`src/rtl/sci_acc_ingress_arb.sv`:
```
// sci_acc_ingress_arb
// Multi-channel ingress stage for accelerator op packets. Each of NUM_CH
// producers writes {data, one-hot mode, resolution} into its own circular
// FIFO; packets with a non-one-hot mode, or that arrive while their FIFO is
// full, are dropped and counted. A round-robin arbiter pops one packet per
// cycle into a registered valid/ready output stage.
//
// Ports:
//   clk, rst_n          clock, synchronous active-low reset
//   in_pkt_valid        per-channel packet valid
//   in_op_pkt__data/mode/res  flattened per-channel payload (channel i at slice i)
//   in_ready            per-channel FIFO-not-full
//   in_pkt_dropd        one-cycle drop pulse per channel (registered)
//   out_pkt_valid, out_op_pkt__data/mode/res, out_ch   registered output packet
//   out_ready           downstream accept
//   drop_cnt            saturating total of dropped packets
module sci_acc_ingress_arb #(
  parameter int DATA_WIDTH = 32,
  parameter int NUM_MODES  = 4,
  parameter int RES_WIDTH  = 8,
  parameter int NUM_CH     = 4,
  parameter int FIFO_DEPTH = 4,
  parameter int DROP_CNT_W = 16,
  localparam int CH_W      = $clog2(NUM_CH)
) (
  input  logic                            clk,
  input  logic                            rst_n,
  input  logic [NUM_CH-1:0]               in_pkt_valid,
  input  logic [NUM_CH*DATA_WIDTH-1:0]    in_op_pkt__data,
  input  logic [NUM_CH*NUM_MODES-1:0]     in_op_pkt__mode,
  input  logic [NUM_CH*RES_WIDTH-1:0]     in_op_pkt__res,
  output logic [NUM_CH-1:0]               in_ready,
  output logic [NUM_CH-1:0]               in_pkt_dropd,
  output logic                            out_pkt_valid,
  output logic [DATA_WIDTH-1:0]           out_op_pkt__data,
  output logic [NUM_MODES-1:0]            out_op_pkt__mode,
  output logic [RES_WIDTH-1:0]            out_op_pkt__res,
  output logic [CH_W-1:0]                 out_ch,
  input  logic                            out_ready,
  output logic [DROP_CNT_W-1:0]           drop_cnt
);

  localparam int PW = DATA_WIDTH + NUM_MODES + RES_WIDTH;
  localparam int AW = $clog2(FIFO_DEPTH);
  localparam int CW = AW + 1;
  localparam int NW = CH_W + 1;
  localparam int SW = DROP_CNT_W + NW;

  function automatic logic is_onehot(input logic [NUM_MODES-1:0] m);
    int n;
    n = 0;
    for (int b = 0; b < NUM_MODES; b++) n += int'(m[b]);
    return (n == 1);
  endfunction

  function automatic logic [NW-1:0] popcount(input logic [NUM_CH-1:0] v);
    logic [NW-1:0] n;
    n = '0;
    for (int b = 0; b < NUM_CH; b++) n = n + NW'(v[b]);
    return n;
  endfunction

  // Saturating accumulate: the counter sticks at all-ones instead of wrapping.
  function automatic logic [DROP_CNT_W-1:0] sat_add(input logic [DROP_CNT_W-1:0] a,
                                                   input logic [NW-1:0] b);
    logic [SW-1:0] sum;
    sum = SW'(a) + SW'(b);
    if (sum > SW'({DROP_CNT_W{1'b1}})) return '1;
    return sum[DROP_CNT_W-1:0];
  endfunction

  logic [PW-1:0]     mem    [NUM_CH][FIFO_DEPTH];
  logic [AW-1:0]     wr_ptr [NUM_CH];
  logic [AW-1:0]     rd_ptr [NUM_CH];
  logic [CW-1:0]     cnt    [NUM_CH];
  logic [PW-1:0]     wr_pkt [NUM_CH];
  logic [PW-1:0]     head   [NUM_CH];
  logic [NUM_CH-1:0] full, nonempty, push, drop, pop;
  logic [CH_W-1:0]   rr_ptr, grant;
  logic              found, load;

  // Output stage registers
  logic              vld_p0;
  logic [PW-1:0]     pkt_p0;
  logic [CH_W-1:0]   ch_p0;

  // Ingress classification: fullness is taken from the registered count, so
  // a full FIFO refuses a push even if it is popped at the same edge.
  always_comb begin
    full     = '0;
    nonempty = '0;
    push     = '0;
    drop     = '0;
    for (int i = 0; i < NUM_CH; i++) begin
      wr_pkt[i]   = {in_op_pkt__data[i*DATA_WIDTH +: DATA_WIDTH],
                     in_op_pkt__mode[i*NUM_MODES +: NUM_MODES],
                     in_op_pkt__res[i*RES_WIDTH +: RES_WIDTH]};
      head[i]     = mem[i][rd_ptr[i]];
      full[i]     = (cnt[i] == CW'(FIFO_DEPTH));
      nonempty[i] = (cnt[i] != '0);
      push[i]     = in_pkt_valid[i] && is_onehot(in_op_pkt__mode[i*NUM_MODES +: NUM_MODES])
                    && !full[i];
      drop[i]     = in_pkt_valid[i] && !push[i];
    end
  end

  assign in_ready = ~full;

  // Round-robin grant: first non-empty channel above rr_ptr, then wrap to
  // the lowest non-empty channel at or below it.
  always_comb begin
    grant = '0;
    found = 1'b0;
    for (int i = 0; i < NUM_CH; i++) begin
      if (!found && nonempty[i] && (CH_W'(i) > rr_ptr)) begin
        found = 1'b1;
        grant = CH_W'(i);
      end
    end
    for (int i = 0; i < NUM_CH; i++) begin
      if (!found && nonempty[i] && (CH_W'(i) <= rr_ptr)) begin
        found = 1'b1;
        grant = CH_W'(i);
      end
    end
  end

  always_comb begin
    load = (!vld_p0 || out_ready) && (|nonempty);
    pop  = '0;
    for (int i = 0; i < NUM_CH; i++) pop[i] = load && (grant == CH_W'(i));
  end

  // FIFO storage carries data only and needs no reset
  always_ff @(posedge clk) begin
    for (int i = 0; i < NUM_CH; i++) begin
      if (push[i]) mem[i][wr_ptr[i]] <= wr_pkt[i];
    end
  end

  // Pointers, counts, drop accounting, arbiter state and output stage
  always_ff @(posedge clk) begin
    if (!rst_n) begin
      for (int i = 0; i < NUM_CH; i++) begin
        wr_ptr[i] <= '0;
        rd_ptr[i] <= '0;
        cnt[i]    <= '0;
      end
      in_pkt_dropd <= '0;
      drop_cnt     <= '0;
      rr_ptr       <= CH_W'(NUM_CH - 1);
      vld_p0       <= 1'b0;
      pkt_p0       <= '0;
      ch_p0        <= '0;
    end else begin
      for (int i = 0; i < NUM_CH; i++) begin
        if (push[i]) wr_ptr[i] <= wr_ptr[i] + AW'(1);
        if (pop[i])  rd_ptr[i] <= rd_ptr[i] + AW'(1);
        case ({push[i], pop[i]})
          2'b10:   cnt[i] <= cnt[i] + CW'(1);
          2'b01:   cnt[i] <= cnt[i] - CW'(1);
          default: cnt[i] <= cnt[i];
        endcase
      end
      in_pkt_dropd <= drop;
      drop_cnt     <= sat_add(drop_cnt, popcount(drop));
      if (load) begin
        vld_p0 <= 1'b1;
        pkt_p0 <= head[grant];
        ch_p0  <= grant;
        rr_ptr <= grant;
      end else if (out_ready) begin
        vld_p0 <= 1'b0;
      end
    end
  end

  assign out_pkt_valid    = vld_p0;
  assign out_op_pkt__data = pkt_p0[PW-1 -: DATA_WIDTH];
  assign out_op_pkt__mode = pkt_p0[RES_WIDTH +: NUM_MODES];
  assign out_op_pkt__res  = pkt_p0[RES_WIDTH-1:0];
  assign out_ch           = ch_p0;

endmodule

```
`config.mk`:
```
export PLATFORM = ihp-sg13g2
export DESIGN_NAME = sci_acc_ingress_arb
export DESIGN_NICKNAME = d
export VERILOG_FILES = /design/src/rtl/sci_acc_ingress_arb.sv
export SDC_FILE = /design/constraint.sdc
export NUM_CORES = 1
export LEC_CHECK = 0
export ABC_AREA = 1
export BUFFER_PORTS_ARGS = -buffer_cell sg13g2_buf_2
export CORE_MARGIN = 20
export CORE_UTILIZATION = 50
export CTS_BUF_LIST = sg13g2_buf_8
export CTS_CLUSTER_SIZE = 5
export DETAILED_ROUTE_END_ITERATION = 7
export HOLD_SLACK_MARGIN = 0.02
export PLACE_DENSITY = 0.75
export SETUP_SLACK_MARGIN = 0.05
export SLEW_MARGIN = 5
export SYNTH_ARGS = -nofsm -noshare
export SYNTH_HDL_FRONTEND = slang
export SYNTH_SLANG_ARGS = --single-unit
```
`constraint.sdc`:
```
create_clock -name clk -period 2.2 [get_ports clk]
set_input_delay 0.33 -clock clk [delete_from_list [all_inputs] [get_ports clk]]
set_output_delay 0.33 -clock clk [all_outputs]
set_load 0.02 [all_outputs]
```
==> results of run 1 <==
-- worst paths after layout --
check                          start  cells past startpoint           to
setup / recovery           cnt[0][2]                     21  drop_cnt[9]
hold / removal    in_op_pkt__data[0]                      3   mem[0][56]
setup reg to reg           cnt[0][2]                     21  drop_cnt[9]
hold reg to reg           mem[0][37]                      2   mem[0][37]
-- sequential cells by signal, summed over array words and instances, names as in the netlist --
signal,cells
mem,704
pkt_p0,44
drop_cnt,16
cnt,12
rd_ptr,8
wr_ptr,8
in_pkt_dropd,4
out_ch,2
rr_ptr,2
out_pkt_valid,1
-- kinds of logic (layout without fill, tap and decap cells) --
| logic type | Yosys count | count (layout) |
|---|---|---|
| AOI/OAI and AO/OA | 1386 | 1386 |
| and+or+nand+nor | 1346 | 1346 |
| other | 1 | 801 |
| xor gates and xnor gates | 26 | 26 |
| DFF | 801 | 801 |
| muxes | 11 | 11 |
| buffers and inverters | 649 | 1392 |
-- area by class of cell --
cell class | instances | area (um^2)
Fill cell | 6852 | 49900
Sequential cell | 801 | 39200
Multi-Input combinational cell | 2769 | 24500
Timing Repair Buffer | 854 | 7190
Tie cell | 801 | 5810
Clock buffer | 212 | 5000
Inverter | 325 | 1790
Clock inverter | 1 | 5.44
-- cell usage after synthesis (all sizes together) --
library cell / count / share of area
nand3: 99 / 0.013
tiehi: 1 / 0.00011
and2: 3 / 0.00040
nand2: 928 / 0.10
nand2b: 162 / 0.022
xor2: 5 / 0.0011
o21ai: 853 / 0.11
a22oi: 6 / 0.00096
xnor2: 21 / 0.0045
nor3: 26 / 0.0039
buf: 324 / 0.036
a21o: 6 / 0.0011
nor2b: 8 / 0.0012
and3: 1 / 0.00019
nor2: 74 / 0.0082
dfrbpq: 801 / 0.58
inv: 325 / 0.026
nor4: 44 / 0.0071
nand4: 1 / 0.00016
a21oi: 436 / 0.059
mux2: 11 / 0.0029
a221oi: 85 / 0.018
-- repair_timing --
item	CTS	global route
endpoints found under the hold margin	0	0
setup buffers	5	3
setup endpoints to repair	19	68
pin swaps	0	1
gates resized for setup	9	41
-- power by group --
group | internal [W] | switching (W)
Sequential | 0.0251 | 0.00147
Clock | 0.00707 | 0.00432
Combinational | 0.00393 | 0.00726
-- stage by stage --
stage	std cells	TNS, ns	hold slack, ns	power [W]	utilization
floorplan	5020	0	0.266	0.0326	-
global placement	5545	-4.82	0.274	0.0370	0.586
detailed placement	5545	-4.86	0.279	0.0375	0.586
CTS	5763	0	0.0521	0.0488	0.624
global route	5763	-2.99	0.0479	0.0513	0.626
finish	5763	-0.000735	0.115	0.0491	0.626
-- worst max-delay path, delay by kind of cell (launching register included) --
kind,cells,cell delay (ns)
AO/OA/AOI/OAI,2,0.14
flip-flops,1,0.19
buffers and inverters,4,0.35
AND/OR/NAND/NOR,15,1.38
-- metal layers --
layer   vias up  global-route usage  wire length (um)
Metal3      886               0.195             70300
Metal4       14             0.00403              7090
Metal2    15100               0.288             79400
Metal1    17000                   -                 -
Metal5        -                   0               127
==> flow_summary.yaml, run 1 <==
detailed_routing:
  post_route_ant_nets: 0
  dr_iter_0_viols: 1945
  via_count: 33000
  routed_len_inst_um: 27.2
  vias_per_cell: 5.73
  route.final.wire_length_mm: 157
  number_of_iterations_in_the_first_detailed_routing_pass: 5
  drc: 0
floorplan:
  floorplan.rows: 96
  core-area_um2: 133000
  floorplan.die.width_um: 408
  die_area_um2: 167000
  n_taps: 0
  chipHeight_um: 408
  start_util: 0.508
  ioPinCount: 254
placement:
  dp_hpwl_mm: 124
  pre_cts_setup_slack_ns: -0.347
  port-buffer-count: 253
  place.gp.congestion: 0.511
  placed_cell_area_um2: 78200
sta:
  period_minus_ws_final_ns: 2.20
  rsz0062_at_grt: "yes"
  drv_slew: 0
  slew-limit-headroom: 0.810
  finalCritPeriodShare: 1.00
  skew_ns: 0.0138
  max_slew.worst_pin.slew_ns: 0.476
  fmaxAchievable_ghz: 0.454
  finalHoldViolations: 0
  drv_fanout: 1
  fin_ws_ns: -0.000735
  setup_violations: 1
worst_setup_path:
  path_cells: "inv_2, nor3_2, buf_8, nor2_2, nand2_2, nand3_1, nand2_1, nand2_2, nand3_1, a21oi_2, nor2b_2, nor2b_2, nor3_2, nand4_1, nor3_2, nand3_1, nor3_2, nand3_1, buf_4, buf_4, a21oi_2"
  critical_path.startpoint_type: "flip-flop"
  ff2ff_setup_slack_ns: -0.0007
  crit_path_end_kind: "flip-flop"
  setup.worst_path.class: "reg2reg"
  worst_path_largest_cell_delay_ns: 0.19
  critical-path-slowest-cell: "dfrbpq_1"
  crit_required_ns: 2.52
  critPathArrivalTime_ns: 2.52
  worst-path-max-fanout: 4
logic_synthesis:
  synth_cell_types: 31
  synth_simple_gate_area_share: 0.156
  yosys.area_share.xor_xnor: 0.00557
  synth-compound-area-share: 0.194
  largest_family_of_logic_cells_by_synthesized_area: "compound AO/OA/AOI/OAI gates"
  synthCells: 4220
  synthMuxAreaShare: 0.00295
  ys_seq_area_frac: 0.579
  post_synth_instance_area_um2: 67700
  post_synth.cell_area_avg_um2: 16.1
  yosys_warnings: 1
  synth.ff_latch_count: 801
layout:
  mostFrequentLayoutCells: "nand2_1 (915), o21ai_1 (853), dfrbpq_1 (801), tiehi (801), buf_1 (486)"
  design_area_um2: 83500
  areaGrowthSynthToFinish_pct: 23.3
  layout.nets: 5945
  leading_cell_type_in_the_layout_fill_and_taps_excluded: "nand2_1"
  drive_gt1_frac: 0.114
  diodes: 0
global_routing:
  grt_max_degree: 17
  grt_pass1_vias: 32500
  grt_antenna_before_repair: 0
  grt_overflow: 0
  grt.total_usage: 0.119
  grt_first_pass_wirelength_mm: 232
pwr:
  p_leak_nw: 3570
  irDropWorstVdd_v: 0.0150
  cellPowerDensity_nw_per_um2: 588
clock_tree:
  cts.htree.levels: 5
  clock_latency_ns: 0.46
  cts_root_cell: "buf_8"
  cts_tree: "built"
  cts.path.max_buffers: 4
  cts-hold-fix-buffers: 0
  clk_transition_reported_paths_ns: 0.03
  clkSinkCount: 801
  cts-buffers-inserted: 210
status:
  failing_checks: "max-fanout violations, negative setup slack"
  status: "finished with violations"
job:
  max_cap_violations: 0
min_path:
  hold_path_class: "in2reg"
No activity file was read; power rests on OpenSTA's default activity.
==> run 2: changes to the inputs <==
--- a/config.mk
+++ b/config.mk
@@ -7,13 +7,15 @@
 export LEC_CHECK = 0
 export ABC_AREA = 1
 export BUFFER_PORTS_ARGS = -buffer_cell sg13g2_buf_2
+export CELL_PAD_IN_SITES_DETAIL_PLACEMENT = 2
+export CELL_PAD_IN_SITES_GLOBAL_PLACEMENT = 2
 export CORE_MARGIN = 20
-export CORE_UTILIZATION = 50
+export CORE_UTILIZATION = 37
 export CTS_BUF_LIST = sg13g2_buf_8
 export CTS_CLUSTER_SIZE = 5
 export DETAILED_ROUTE_END_ITERATION = 7
 export HOLD_SLACK_MARGIN = 0.02
-export PLACE_DENSITY = 0.75
+export PLACE_DENSITY = 0.81
 export SETUP_SLACK_MARGIN = 0.05
 export SLEW_MARGIN = 5
 export SYNTH_ARGS = -nofsm -noshare
==> flow_summary.yaml, run 2 (synthesis gave the netlist of run 1 again) <==
status:
  status: "finished with violations"
  failing_checks: "max-fanout violations, negative setup slack"
placement:
  pre_cts_setup_slack_ns: -0.346
  port-buffer-count: 253
  dp_hpwl_mm: 149
  place.gp.congestion: 0.499
  placed_cell_area_um2: 78400
global_routing:
  grt_antenna_before_repair: 1
  grt.total_usage: 0.110
  grt_first_pass_wirelength_mm: 277
  grt_overflow: 0
  grt_pass1_vias: 35800
  grt_max_degree: 17
sta:
  drv_fanout: 1
  finalHoldViolations: 0
  fmaxAchievable_ghz: 0.416
  period_minus_ws_final_ns: 2.40
  slew-limit-headroom: 0.840
  skew_ns: 0.0128
  setup_violations: 16
  fin_ws_ns: -0.203
  fin_worst_hold_slack_ns: 0.107
  drv_slew: 0
  finalCritPeriodShare: 1.09
  rsz0062_at_grt: "yes"
  max_slew.worst_pin.slew_ns: 0.401
layout:
  mostFrequentLayoutCells: "nand2_1 (915), o21ai_1 (853), dfrbpq_1 (801), tiehi (801), buf_1 (526)"
  drive_gt1_frac: 0.114
  filler_cell_count: 11900
  area.sequential_um2: 39200
  multiInputGateArea_um2: 24500
  leading_cell_type_in_the_layout_fill_and_taps_excluded: "nand2_1"
  design_area_um2: 83900
  layout.nets: 5981
  largest_reg_flops: 704
  areaGrowthSynthToFinish_pct: 23.9
  diodes: 0
clock_tree:
  cts-buffers-inserted: 210
  clock_latency_ns: 0.46
  clk_transition_reported_paths_ns: 0.03
  cts_tree: "built"
  cts.htree.levels: 5
  cts.path.max_buffers: 4
  clkSinkCount: 801
  cts_root_cell: "buf_8"
min_path:
  hold_path_class: "in2reg"
worst_setup_path:
  crit_required_ns: 2.53
  crit_path_end_kind: "flip-flop"
  critical_path.startpoint_type: "flip-flop"
  setup.worst_path.class: "reg2reg"
  ff2ff_setup_slack_ns: -0.20
  worst-path-max-fanout: 3
  critPathArrivalTime_ns: 2.73
pwr:
  cellPowerDensity_nw_per_um2: 597
  p_total_w: 0.0501
  irDropWorstVdd_v: 0.0190
  p_leak_nw: 6340
floorplan:
  n_taps: 0
  start_util: 0.374
  floorplan.die.width_um: 468
  ioPinCount: 254
  core-area_um2: 181000
  floorplan.rows: 112
  die_area_um2: 219000
  chipHeight_um: 468
job:
  max_cap_violations: 0
detailed_routing:
  post_route_ant_nets: 0
  routed_len_inst_um: 32.6
  drc: 0
  vias_per_cell: 5.72
  number_of_iterations_in_the_first_detailed_routing_pass: 5
  route.final.wire_length_mm: 189
  dr_iter_0_viols: 1560
  via_count: 33200
## run 2: cell count changes in the layout (fill, tap and decap cells not counted), sizes merged
cell and delta:
buf +36
## run 2: through the flow
step / instances / utilization / TNS [ns]
after global routing: 5799 / 0.464 / -5.53
after detailed placement: 5563 / 0.433 / -4.91
after CTS: 5786 / 0.461 / -1.54
after global placement: 5561 / 0.433 / -3.94
final: 5799 / 0.464 / -2.35
after floorplan: 5020 / - / 0
## run 2: routing by layer
metal / track usage / up-vias / routed length (um)
Metal5: 0 / - / 56
Metal4: 0.00161 / 4 / 3950
Metal3: 0.173 / 442 / 80900
Metal2: 0.273 / 15600 / 104000
Metal1: - / 17200 / -
## run 2: worst paths after layout
kind | from | to | depth (start not counted)
max | cnt[0][2] | drop_cnt[1] | 21
min | in_op_pkt__data[16] | mem[0][72] | 3
max reg2reg | cnt[0][2] | drop_cnt[1] | 21
min reg2reg | mem[0][91] | mem[0][91] | 2
## run 2: critical path, stage by stage, from the launching register on
cell      delay (ns)
dfrbpq_1        0.19
inv_2           0.04
nor3_2          0.11
buf_8           0.12
nor2_2          0.04
nand2_2         0.10
nand3_1         0.17
nand3_1         0.12
nand3_1         0.13
a21oi_2         0.11
buf_1           0.09
buf_1           0.07
buf_1           0.06
buf_1           0.07
buf_1           0.08
buf_1           0.08
buf_1           0.07
buf_1           0.07
buf_1           0.07
buf_1           0.08
xor2_1          0.27
a21oi_2         0.11
## run 2: layout make-up
| class | count | area share |
|---|---|---|
| Sequential cell | 801 | 0.468 |
| Multi-Input combinational cell | 2769 | 0.292 |
| Timing Repair Buffer | 890 | 0.0898 |
| Tie cell | 801 | 0.0693 |
| Clock buffer | 212 | 0.0596 |
| Inverter | 325 | 0.0213 |
| Clock inverter | 1 | 0.0000649 |
## run 2: what timing repair did
action	4_1_cts	5_1_grt
setup endpoints to repair	29	70
hold buffers	0	0
gates resized for setup	9	60
gates cloned	0	0
pin swaps	1	6
endpoints found under the hold margin	0	0
setup buffers	11	14
## run 2: report_power, final
part	total, W	switching (W)	internal (W)
logic	0.0119	0.00781	0.00411
clock network	0.0116	0.00449	0.00707
registers	0.0266	0.00155	0.0251
total	0.0501	0.0138	0.0363
==> run 3: changes to the inputs <==
==> constraint.sdc (replaced) <==
create_clock -name clk -period 2.2 [get_ports clk]
set_input_delay 0.22 -clock clk [delete_from_list [all_inputs] [get_ports clk]]
set_output_delay 0.22 -clock clk [all_outputs]
set_load 0.02 [all_outputs]
==> flow_summary.yaml, run 3 (synthesis gave the netlist of run 1 again) <==
detailed_routing:
  routed_len_inst_um: 32.3
  number_of_iterations_in_the_first_detailed_routing_pass: 5
  dr_iter_0_viols: 1530
  via_count: 33800
  vias_per_cell: 5.67
  post_route_ant_nets: 0
  route.final.wire_length_mm: 193
  drc: 0
global_routing:
  grt_overflow: 0
  grt_pass1_vias: 36900
  grt_antenna_before_repair: 4
  grt.total_usage: 0.112
  grt_max_degree: 17
  grt_first_pass_wirelength_mm: 284
clock_tree:
  clock_latency_ns: 0.47
  clkSinkCount: 801
  cts.htree.levels: 5
  clk_transition_reported_paths_ns: 0.03
  cts.path.max_buffers: 4
  cts_tree: "built"
  cts-buffers-inserted: 210
  cts_root_cell: "buf_8"
floorplan:
  n_taps: 0
  die_area_um2: 219000
  core-area_um2: 181000
  ioPinCount: 254
  floorplan.die.width_um: 468
  chipHeight_um: 468
  floorplan.rows: 112
  start_util: 0.374
sta:
  setup_violations: 14
  fmaxAchievable_ghz: 0.439
  period_minus_ws_final_ns: 2.28
  rsz0062_at_grt: "yes"
  fin_ws_ns: -0.0755
  max_slew.worst_pin.slew_ns: 0.558
  skew_ns: 0.0171
  drv_slew: 0
  drv_fanout: 1
  finalCritPeriodShare: 1.03
  finalHoldViolations: 0
  slew-limit-headroom: 0.777
worst_setup_path:
  crit_path_end_kind: "flip-flop"
  crit_required_ns: 2.52
  critPathArrivalTime_ns: 2.60
  ff2ff_setup_slack_ns: -0.08
  worst_path_largest_cell_delay_ns: 0.18
  cp_common_cell: "nor3_2"
  worst-path-max-fanout: 5
  path_cells: "nor3_2, buf_8, nor2_2, nand2_2, nand3_1, inv_1, a21oi_2, xnor2_1, nor2b_2, nor2b_2, nor3_2, nand4_1, nor3_2, nand3_1, nor3_2, nand3_1, buf_4, buf_4, a21oi_1"
  cell_family_with_the_largest_share_of_critical_path_delay: "simple AND/OR/NAND/NOR gates"
  critical_path.startpoint_type: "flip-flop"
  setup.worst_path.class: "reg2reg"
  critical-path-slowest-cell: "dfrbpq_1"
  r2r_start: "cnt[0][0]"
  critical_path.n_buffers_inverters: 4
  timing.critical_path.from: "cnt[0][0]"
placement:
  placed_cell_area_um2: 78700
  numPlacedInstances: 5580
  port-buffer-count: 253
  place.gp.congestion: 0.500
  dp_hpwl_mm: 151
layout:
  design_area_um2: 86600
  drive_gt1_frac: 0.114
  mostFrequentLayoutCells: "nand2_1 (914), o21ai_1 (853), tiehi (801)"
  layoutNonFillerInstCount: 5962
  layout.nets: 6142
  filler_cell_count: 11700
  areaGrowthSynthToFinish_pct: 27.9
  largest_reg_flops: 704
  leading_cell_type_in_the_layout_fill_and_taps_excluded: "nand2_1"
pwr:
  clock_network_fraction_of_design_power: 0.228
  switching_power_of_the_nets_w: 0.0140
  intPower_w: 0.0366
  switching_share: 0.277
  power.share.combinational: 0.246
  cellPowerDensity_nw_per_um2: 584
  irDropWorstVdd_v: 0.0219
  power.sequential.fraction: 0.526
  p_leak_nw: 6250
status:
  failing_checks: "max-fanout violations, negative setup slack"
  status: "finished with violations"
min_path:
  hold_path_class: "in2reg"
  min_from: "in_pkt_valid[1]"
job:
  max_cap_violations: 0
-- run 3: changes by cell type in the layout (fill, tap and decap cells not counted), sizes merged --
cell / before / now
antennanp: 0 / 2
dlygate4sd3: 0 / 160
buf: 1102 / 1103
-- run 3: worst paths after layout --
| kind | to | cells past startpoint |
|---|---|---|
| worst max-delay path | drop_cnt[4] | 19 |
| worst min-delay path | in_pkt_dropd[1] | 3 |
| worst max register to register | drop_cnt[4] | 19 |
| worst min register to register | mem[0][19] | 2 |
-- run 3: area by class of cell --
class                   count  area (um^2)  share of cell area
inverters                 325         1790              0.0207
diodes                      2         10.9            0.000126
repair buffers           1051        10300               0.119
tie cells                 801         5810              0.0671
flip-flops and latches    801        39200               0.453
multi-input cells        2769        24500               0.283
clock buffers             212         5000              0.0577
clock inverters             1         5.44           0.0000628
-- run 3: metrics by stage --
| stage | total power (W) | setup slack, ns | setup TNS (ns) | hold WS [ns] | util |
|---|---|---|---|---|---|
| 2_1_floorplan | 0.0326 | 0.0597 | 0 | 0.266 | - |
| 3_3_place_gp | 0.0381 | -0.297 | -4.31 | 0.275 | 0.434 |
| 3_5_place_dp | 0.0387 | -0.322 | -4.78 | 0.279 | 0.434 |
| 4_1_cts | 0.0505 | -0.179 | -2.44 | 0.0212 | 0.477 |
| 5_1_grt | 0.0530 | -0.322 | -4.80 | 0.0266 | 0.478 |
| 6_report | 0.0506 | -0.0755 | -0.881 | 0.0724 | 0.478 |
-- run 3: power groups by stage --
stage	clock [W]	combinational (W)	sequential, W
CTS	0.0116	0.0123	0.0266
floorplan	0	0.00634	0.0263
global placement	0	0.0115	0.0267
global route	0.0122	0.0139	0.0269
finish	0.0115	0.0125	0.0266
detailed placement	0	0.0119	0.0268
-- run 3: worst reg2reg max path, stage by stage (launching register included) --
cell and delay [ns]:
dfrbpq_1 0.18, nor3_2 0.12, buf_8 0.11, nor2_2 0.04, nand2_2 0.08, nand3_1 0.16
inv_1 0.08, a21oi_2 0.05, xnor2_1 0.10, nor2b_2 0.14, nor2b_2 0.09, nor3_2 0.11
nand4_1 0.16, nor3_2 0.11, nand3_1 0.14, nor3_2 0.10, nand3_1 0.10, buf_4 0.11
buf_4 0.09, a21oi_1 0.06
-- run 3: what timing repair did --
item / in CTS / in global routing
pin swaps: 3 / 8
resized for setup: 18 / 36
endpoints found under the hold margin: 615 / 0
setup buffers: 5 / 6
setup endpoints to repair: 36 / 94
hold buffers: 160 / 0
-- run 3: metal layers --
| metal | wire (um) | part of all wire | track usage | vias up |
|---|---|---|---|---|
| Metal1 | - | - | - | 17500 |
| Metal5 | 13 | 0.000068 | 0 | - |
| Metal3 | 82200 | 0.43 | 0.175 | 361 |
| Metal2 | 106000 | 0.55 | 0.280 | 16000 |
| Metal4 | 3990 | 0.021 | 0.00337 | 2 |
